`src/rtl/wb_pkg.sv`:
```
// Write-back stage shared types: result source selects,
// load-type encodings and the stage FSM states.
package wb_pkg;

  localparam logic [1:0] WB_ALU = 2'b00;
  localparam logic [1:0] WB_MEM = 2'b01;
  localparam logic [1:0] WB_PC4 = 2'b10;
  localparam logic [1:0] WB_IMM = 2'b11;

  localparam logic [2:0] LD_LB  = 3'b000;
  localparam logic [2:0] LD_LH  = 3'b001;
  localparam logic [2:0] LD_LW  = 3'b010;
  localparam logic [2:0] LD_LBU = 3'b100;
  localparam logic [2:0] LD_LHU = 3'b101;

  typedef enum logic [1:0] {
    IDLE     = 2'd0,
    WAIT_MEM = 2'd1,
    COMMIT   = 2'd2
  } state_e;

endpackage

```
`src/rtl/wb_stage_load_align.sv`:
```
// Load result extraction: picks the byte/halfword out of the
// aligned memory word, extends it, and flags misalignment.
module load_align
  import wb_pkg::*;
#(
  parameter int width = 32
) (
  input  logic [2:0]       ldtype,
  input  logic [1:0]       addr_lo,
  input  logic [width-1:0] word,
  output logic [width-1:0] value,
  output logic             misalign
);

  logic [7:0]  w_byte;
  logic [15:0] w_half;

  always_comb begin
    w_byte = word[7:0];
    unique case (addr_lo)
      2'b00: w_byte = word[7:0];
      2'b01: w_byte = word[15:8];
      2'b10: w_byte = word[23:16];
      2'b11: w_byte = word[31:24];
      default: w_byte = word[7:0];
    endcase
  end

  assign w_half = addr_lo[1] ? word[31:16] : word[15:0];

  always_comb begin
    value    = width'($signed(word[31:0]));
    misalign = 1'b0;
    unique case (ldtype)
      LD_LB:  value = width'($signed(w_byte));
      LD_LBU: value = width'(w_byte);
      LD_LH: begin
        value    = width'($signed(w_half));
        misalign = addr_lo[0];
      end
      LD_LHU: begin
        value    = width'(w_half);
        misalign = addr_lo[0];
      end
      LD_LW: begin
        value    = width'($signed(word[31:0]));
        misalign = |addr_lo;
      end
      default: begin
        value    = width'($signed(word[31:0]));
        misalign = 1'b0;
      end
    endcase
  end

endmodule

```
`src/rtl/wb_stage.sv`:
```
// Write-back stage: selects the result, waits for load data,
// and drives a one-cycle register-file write plus forwarding.
module wb_stage
  import wb_pkg::*;
#(
  parameter int width  = 32,
  parameter int addr_w = 5
) (
  input  logic              clk,
  input  logic              rst_n,
  input  logic              in_valid,
  output logic              in_ready,
  input  logic              in_regwrite,
  input  logic [addr_w-1:0] in_rd,
  input  logic [1:0]        in_wbsel,
  input  logic [2:0]        in_ldtype,
  input  logic [1:0]        in_addr_lo,
  input  logic [width-1:0]  alu_out,
  input  logic [width-1:0]  pc_plus4,
  input  logic [width-1:0]  imm,
  input  logic              dm_rsp_valid,
  input  logic [width-1:0]  dm_rsp_data,
  input  logic              flush,
  output logic              rf_we,
  output logic [addr_w-1:0] rf_waddr,
  output logic [width-1:0]  rf_wdata,
  output logic              fwd_valid,
  output logic [addr_w-1:0] fwd_rd,
  output logic [width-1:0]  fwd_data,
  output logic              ld_misalign
);

  state_e            r_state;
  logic              r_regwrite;
  logic [addr_w-1:0] r_rd;
  logic [2:0]        r_ldtype;
  logic [1:0]        r_addr_lo;
  logic [width-1:0]  r_val;
  logic              r_mis;
  logic [addr_w-1:0] r_last_addr;
  logic [width-1:0]  r_last_data;

  logic             w_accept;
  logic             w_commit;
  logic [width-1:0] w_sel;
  logic [width-1:0] w_ld_val;
  logic             w_ld_mis;

  load_align #(.width(width)) u_align (
    .ldtype   (r_ldtype),
    .addr_lo  (r_addr_lo),
    .word     (dm_rsp_data),
    .value    (w_ld_val),
    .misalign (w_ld_mis)
  );

  always_comb begin
    w_sel = '0;
    unique case (1'b1)
      (in_wbsel == WB_ALU): w_sel = alu_out;
      (in_wbsel == WB_PC4): w_sel = pc_plus4;
      (in_wbsel == WB_IMM): w_sel = imm;
      default:              w_sel = '0;
    endcase
  end

  assign in_ready = (r_state != WAIT_MEM);
  assign w_accept = in_valid && in_ready && !flush;

  // Flush kills the committing instruction in the same cycle.
  assign w_commit    = (r_state == COMMIT) && !flush;
  assign rf_we       = w_commit && r_regwrite &&
                       (r_rd != '0) && !r_mis;
  assign ld_misalign = w_commit && r_mis;

  assign rf_waddr  = rf_we ? r_rd  : r_last_addr;
  assign rf_wdata  = rf_we ? r_val : r_last_data;
  assign fwd_valid = rf_we;
  assign fwd_rd    = rf_waddr;
  assign fwd_data  = rf_wdata;

  always_ff @(posedge clk or negedge rst_n) begin
    if (!rst_n) begin
      r_state     <= IDLE;
      r_regwrite  <= 1'b0;
      r_rd        <= '0;
      r_ldtype    <= '0;
      r_addr_lo   <= '0;
      r_val       <= '0;
      r_mis       <= 1'b0;
      r_last_addr <= '0;
      r_last_data <= '0;
    end else begin
      if (rf_we) begin
        r_last_addr <= r_rd;
        r_last_data <= r_val;
      end
      if (flush) begin
        r_state <= IDLE;
      end else begin
        case (r_state)
          WAIT_MEM: begin
            if (dm_rsp_valid) begin
              r_val   <= w_ld_val;
              r_mis   <= w_ld_mis;
              r_state <= COMMIT;
            end
          end
          default: begin
            if (w_accept) begin
              r_regwrite <= in_regwrite;
              r_rd       <= in_rd;
              r_ldtype   <= in_ldtype;
              r_addr_lo  <= in_addr_lo;
              r_val      <= w_sel;
              r_mis      <= 1'b0;
              r_state    <= (in_wbsel == WB_MEM) ?
                            WAIT_MEM : COMMIT;
            end else begin
              r_state <= IDLE;
            end
          end
        endcase
      end
    end
  end

endmodule

```
`config.mk`:
```
export PLATFORM = asap7
export DESIGN_NAME = wb_stage
export DESIGN_NICKNAME = d
export VERILOG_FILES = /design/src/rtl/wb_pkg.sv /design/src/rtl/wb_stage_load_align.sv /design/src/rtl/wb_stage.sv
export SDC_FILE = /design/constraint.sdc
export NUM_CORES = 1
export LEC_CHECK = 0
export CORE_MARGIN = 1
export CORE_UTILIZATION = 62
export CORNER = TC
export CTS_CLUSTER_DIAMETER = 8
export DETAILED_ROUTE_END_ITERATION = 8
export DONT_BUFFER_PORTS = 1
export HOLD_SLACK_MARGIN = 3.0
export PLACE_DENSITY_LB_ADDON = 0.2
export SLEW_MARGIN = 10
export SYNTH_ARGS = -nofsm -noshare
export SYNTH_HDL_FRONTEND = slang
export SYNTH_SLANG_ARGS = --single-unit
```
`constraint.sdc`:
```
# times in ps, capacitances in fF
create_clock -name clk -period 460 [get_ports clk]
set_input_delay 46 -clock clk [delete_from_list [all_inputs] [get_ports clk]]
set_output_delay 46 -clock clk [all_outputs]
set_load 1 [all_outputs]
```
==> metrics.cfg, run 1 <==
[synth]
netlist_area_um2 = 80.0
avgSynthCellArea_um2 = 0.142
ys_top_cells_by_area = DFFASRHQNx1, AND2x2, AOI221x1
yosys.area.top_type_share_pct = 39.3
netlist_instances = 565
ys_seq_elements = 83
synth.distinct_cells = 28
synth_flop_cell = DFFASRHQNx1
yosysTopAreaCell = DFFASRHQNx1
ys_warn_count = 1
seq_area_frac_synth_pct = 39.3
async_flop_share_pct = 100

[cts]
cts_tree = built
cts_setup_buffers = 0
clock-sinks = 83
cts_buffers = 9
cts_buffer_depth = 2
cts_root_buf = BUFx4
clk_latency_ps = 67
clk_pin_slew_ps = 26
htree_levels = 3
hold_buffers = 64

[layout]
num-fill-cells = 640
num_antenna_cells = 0
fin_util_pct = 69.7
fin_nets = 795
seq_area_um2 = 31.5
multi_input_area_um2 = 41.0
drive_above_1_share_pct = 32.1
area_delta_synth_final_pct = 8.89

[critical_path]
crit_type = reg -> out
cp-start-kind = flip-flop
crit_path_end_kind = primary output
crit_buf_inv = 2
required_ps = 414
slowest_stage = OR5x1
critPathTopFamily = simple AND/OR/NAND/NOR gates
crit_fanout = 38
path_cells = INVx1, OR5x1, AO21x2, BUFx3, NAND2x1, OA21x2
arrival_ps = 384
cpPeakStageDelay_ps = 68

[drt]
vias = 6062
drt_iter0_markers = 209
m3_length_um = 880
firstDrtPassIters = 4
wl_m2_um = 610
ant_nets = 0
wl_um = 1990
vias_per_cell = 8.24
drc = 0
wl_per_cell_um = 2.71
wl_m4_um = 374

[sta]
hold_violations = 0
hold_ws_ps = 6.09
fin_crit_sh_pct = 93.4
grt_setup_unrepaired = no
fin_ws_ps = 30.5
slew_headroom_pct = 20.7
max_freq_mhz = 2330
fin_crit_ps = 429
worstMarginPinSlew_ps = 254
setup_tns_ps = 0
slew_violations = 0
skew_ps = 5.43
finalSetupViolCount = 0

[die]
die_y_um = 13.4
die_w_um = 13.4
core_um2 = 125
dieArea_um2 = 178
start_util_pct = 64.0
ios = 224
fp-row-count = 41

[run]
maxCapViolCount = 0

[power_and_ir_drop]
p_leak_uw = 0.0555
power.density_mw_per_mm2 = 7020
ir_drop_uv = 5400
power.total_uw = 612

[grt]
grt_max_degree = 84
overflow = 0
grt_pass1_vias = 5425
grt_usage_pct = 13.5
grt_pass1_wl_um = 2960

[place]
dp_hpwl_um = 1460
io_buffers = 0
place_congestion = 0.618
preCtsSetupSlack_ps = 98.4

[hold_path]
min_path_type = in -> reg

[status]
outcome = finished clean

[tightest hold or removal path, cell delays in order]
cell      delay, ps
BUFx2            16
AOI211x1         16
OAI22x1          10
[metal layers]
layer,global-route usage (%),vias to the layer above,share of wire [%]
M6,0,0,0
M2,29.7,3139,31
M1,-,2076,-
M7,0,-,0
M5,5.82,0,6.5
M3,24.4,686,44
M4,7.32,161,19
[state kept, by name, indices dropped and copies added (netlist names)]
name and cells:
r_last_data 32, r_rd 5, r_ldtype 3, r_val 32
r_addr_lo 2, r_regwrite 1, r_last_addr 5, r_state 2
r_mis 1
[through the flow]
stage               cell area [µm²]  cells
global placement               80.2    651
floorplan                      83.6    647
detailed placement             80.2    651
CTS                            86.8    731
global route                   87.1    736
finish                         87.1    736
[logic make-up (layout without fill, tap and decap cells)]
family | after synthesis | after routing | share of synthesized area (%)
AO/OA/AOI/OAI | 213 | 213 | 33.9
AND/OR/NAND/NOR | 157 | 157 | 17.3
buffers and inverters | 111 | 118 | 9.38
flip-flops | 83 | 83 | 39.3
other | 1 | 83 | 0.0547
[Yosys cell counts (2+ instances only)]
master and count:
BUFx6f 2, NOR2x1 17, INVx1 27, AO22x1 2
AND2x2 72, NAND2x1 46, BUFx2 76, AOI211x1 5
AOI21x1 42, AND3x1 14, BUFx3 5, AOI221x1 30
AO32x1 4, AO221x1 27, OR4x1 2, OA21x2 16
AO21x1 50, OR3x1 2, AND4x1 2, OAI22x1 7
OA211x2 28, DFFASRHQNx1 83
[cell type report]
| type | instances | share of cell area [%] |
|---|---|---|
| Multi-Input combinational cell | 370 | 47.1 |
| Sequential cell | 83 | 36.1 |
| Timing Repair Buffer | 74 | 6.39 |
| Tie cell | 83 | 4.17 |
| Tap cell | 82 | 2.74 |
| Inverter | 28 | 1.42 |
| Clock buffer | 11 | 1.34 |
| Clock inverter | 5 | 0.736 |
[placed cells by master, fill, tap and decap left out]
master	n
AOI22x1	1
INVx3	2
OR4x1	2
AO21x1	48
AO32x1	4
BUFx2	69
DFFASRHQNx1	83
OR5x1	1
BUFx8	2
AND4x1	2
OA211x2	28
BUFx4	9
NOR2x1	17
INVx4	2
OAI21x1	1
OR3x1	2
BUFx3	5
TIEHIx1	83
AND2x4	1
AOI21x1	42
AO22x1	2
AO21x2	2
AOI221x1	30
NAND2x1	46
INVx1	27
AOI211x1	5
INVx2	1
AND2x2	72
AO221x1	27
OA21x2	16
OAI22x1	7
CKINVDCx5p33	1
AND3x1	14
[final timing paths]
path                                             start                  endpoint  slack [ps]  cells past startpoint
max in group asynchronous                        rst_n     r_val[11]$_DFFE_PN0P_         379                      3
worst min register to register    r_val[3]$_DFFE_PN0P_      r_val[3]$_DFFE_PN0P_          57                      1
worst max-delay path            r_state[0]$_DFFE_PN0P_               rf_wdata[2]          31                      6
worst min-delay path                    dm_rsp_data[1]      r_val[1]$_DFFE_PN0P_           6                      3
min in group asynchronous                        rst_n  r_last_addr[2]$_DFF_PN0_           6                      3
worst max register to register  r_state[0]$_DFFE_PN0P_     r_val[13]$_DFFE_PN0P_          88                      5
[power breakdown]
part	switching (µW)	leakage [µW]	total [µW]	internal, µW
Combinational	107	0.0383	187	80.0
Clock	76.9	0.00188	127	50.0
Sequential	35.7	0.0153	298	262
(Power assumes the default switching activity.)
==> run 2: changes to the inputs <==
--- a/config.mk
+++ b/config.mk
@@ -8,6 +8,7 @@
 export CORE_MARGIN = 1
 export CORE_UTILIZATION = 62
 export CORNER = TC
+export CTS_BUF_LIST = BUFx8_ASAP7_75t_R
 export CTS_CLUSTER_DIAMETER = 8
 export DETAILED_ROUTE_END_ITERATION = 8
 export DONT_BUFFER_PORTS = 1
==> run 2 against run 1 <==
  * Critical path type unchanged
  * Register-to-register slack got worse by 2 ps
  * First-iteration DRC count is 13% lower
  * Global-route usage decreased by 0.38 points
  * Worst setup slack better by 16 ps
  * Worst hold slack lost 0.65 ps
  * Wire length down 2.8%
  * Flip-flop and latch count unchanged
  * Clock power rose by 25%
==> metrics.cfg, run 2 (synthesis results as in run 1) <==
[status]
outcome = finished clean

[power_and_ir_drop]
power.density_mw_per_mm2 = 7460  ; +6.1%
power.total_uw = 636  ; +3.9%
p_leak_uw = 0.0540  ; -2.7%
ir_drop_uv = 5030  ; -6.9%

[critical_path]
crit_fanout = 38  ; unchanged
cpPeakStageDelay_ps = 68  ; about the same
crit_buf_inv = 2  ; unchanged
r2r_slack_ps = 86  ; -2 ps
reg2reg_to = r_val[13]$_DFFE_PN0P_
worstRegToRegCells = 5  ; unchanged
arrival_ps = 367  ; -16 ps
required_ps = 414  ; about the same
slowest_stage = OR5x1
critPathTopFamily = simple AND/OR/NAND/NOR gates
reg2reg_from = r_state[0]$_DFFE_PN0P_
crit_path_end_kind = primary output
cp-start-kind = flip-flop
path_cells = INVx1, OR5x1, AO21x2, BUFx3, NAND2x1, OA21x2
crit_type = reg -> out

[drt]
vias_per_cell = 8.30  ; +0.81%
ant_nets = 0  ; unchanged
wl_um = 1940  ; -2.8%
drt_iter0_markers = 182  ; -13%
drc = 0  ; unchanged
wl_per_cell_um = 2.76  ; +2.0%
vias = 5829  ; -3.8%
firstDrtPassIters = 4  ; unchanged

[layout]
layout_common_cells = DFFASRHQNx1, TIEHIx1, AND2x2
fin_nets = 761  ; -4.3%
area_delta_synth_final_pct = 6.58
num-fill-cells = 648  ; +1.3%
reg_top3 = r_last_data (32), r_val (32)
fin_util_pct = 68.3  ; -1.5 points
drive_above_1_share_pct = 28.2  ; -3.9 points
num_antenna_cells = 0  ; unchanged

[hold_path]
min_to = r_val[8]$_DFFE_PN0P_
hold_start = dm_rsp_data[8]
hold-path-cell-count = 2  ; -1
min_path_type = in -> reg

[die]
start_util_pct = 64.0  ; unchanged
die_w_um = 13.4  ; unchanged
fp-row-count = 41  ; unchanged
dieArea_um2 = 178  ; unchanged
ios = 224  ; unchanged
core_um2 = 125  ; unchanged
die_y_um = 13.4  ; unchanged

[cts]
htree_levels = 3  ; unchanged
clk_pin_slew_ps = 17  ; -9 ps
cts_root_buf = BUFx8
cts_buffers = 9  ; unchanged
cts_tree = built
clock-sinks = 83  ; unchanged
cts_buffer_depth = 2  ; unchanged
cts_setup_buffers = 0  ; unchanged
clk_latency_ps = 55  ; -12 ps

[place]
dp_hpwl_um = 1460  ; unchanged
io_buffers = 0  ; unchanged
place_congestion = 0.618  ; unchanged

[grt]
grt_use_m2_pct = 29.3  ; -0.44 points
use_m3_pct = 22.8  ; -1.6 points
grt_pass1_wl_um = 2880  ; -2.9%
grt_pass1_vias = 5248  ; -3.3%
grt_usage_pct = 13.1  ; -0.38 points
grt_use_m4_pct = 7.52  ; +0.20 points
busiest_layer = M2
grt_max_degree = 84  ; unchanged
overflow = 0  ; unchanged

[sta]
finalSetupViolCount = 0  ; unchanged
grt_setup_unrepaired = no
slew_violations = 0  ; unchanged
fin_crit_sh_pct = 89.8  ; -3.6 points
fin_crit_ps = 413  ; -16.4 ps
hold_violations = 0  ; unchanged
slew_headroom_pct = 21.1  ; +0.33 points
skew_ps = 3.36  ; -2.07 ps
worstMarginPinSlew_ps = 253  ; -1.07 ps
setup_tns_ps = 0  ; unchanged
max_freq_mhz = 2420  ; +4.0%

[run]
maxCapViolCount = 0  ; unchanged

## run 2: cell count changes in the layout (fill, tap and decap cells not counted)
cell / delta
BUFx4: -9
INVx1: +1
BUFx8: +9
BUFx2: -35
## run 2: area by class of cell
type | instances | area [µm²] | share of cell area, %
clock inverters | 6 | 0.685 | 0.804
clock buffers | 10 | 1.75 | 2.05
well taps | 82 | 2.39 | 2.80
inverters | 28 | 1.24 | 1.45
tie cells | 83 | 3.63 | 4.26
repair buffers | 40 | 3.09 | 3.62
multi-input cells | 370 | 41.0 | 48.1
flip-flops and latches | 83 | 31.5 | 36.9
## run 2: worst register-to-register path: cells and delay by family (launching register included)
kind	cells	stage delay [ps]
AND/OR/NAND/NOR	1	56
AO/OA/AOI/OAI	2	135
flip-flops	1	62
buffers and inverters	2	109
## run 2: report_power, final
group	leakage, µW	internal, µW	switching, µW
logic	0.0358	73.3	104
clock network	0.00291	79.5	79.7
registers	0.0153	264	35.5
total	0.0540	416	219
## run 2: stage by stage
step	area [µm²]	instances	worst slack, ps	hold WS [ps]
3_3_place_gp	80.2	651	112	26.1
3_5_place_dp	80.2	651	98.4	26.1
4_1_cts	85.1	699	48.6	3.70
2_1_floorplan	83.6	647	127	24.8
5_1_grt	85.3	702	34.0	5.45
6_report	85.3	702	46.9	5.44
## run 2: per-layer routing
metal / wire (µm) / share of wire, %
M7: 0 / 0
M6: 0 / 0
M5: 136 / 7.0
M4: 353 / 18
M3: 828 / 43
M2: 621 / 32
## run 2: worst max path at each step
| stage | startpoint | end | slack, ps | cells past startpoint |
|---|---|---|---|---|
| CTS | r_state[0]$_DFFE_PN0P_ | fwd_data[0] | 49 | 6 |
| floorplan | r_state[0]$_DFFE_PN0P_ | rf_waddr[0] | 127 | 7 |
| detailed placement | r_state[0]$_DFFE_PN0P_ | r_val[13]$_DFFE_PN0P_ | 98 | 5 |
| global placement | r_state[0]$_DFFE_PN0P_ | r_val[11]$_DFFE_PN0P_ | 112 | 5 |
| finish | r_state[0]$_DFFE_PN0P_ | rf_wdata[2] | 47 | 6 |
| global route | r_state[0]$_DFFE_PN0P_ | fwd_data[0] | 34 | 6 |
## run 2: what timing repair did
item                                    4_1_cts  5_1_grt
endpoints found under the hold margin       113        3
hold buffers                                 32        3
endpoints found under the setup margin        0        0
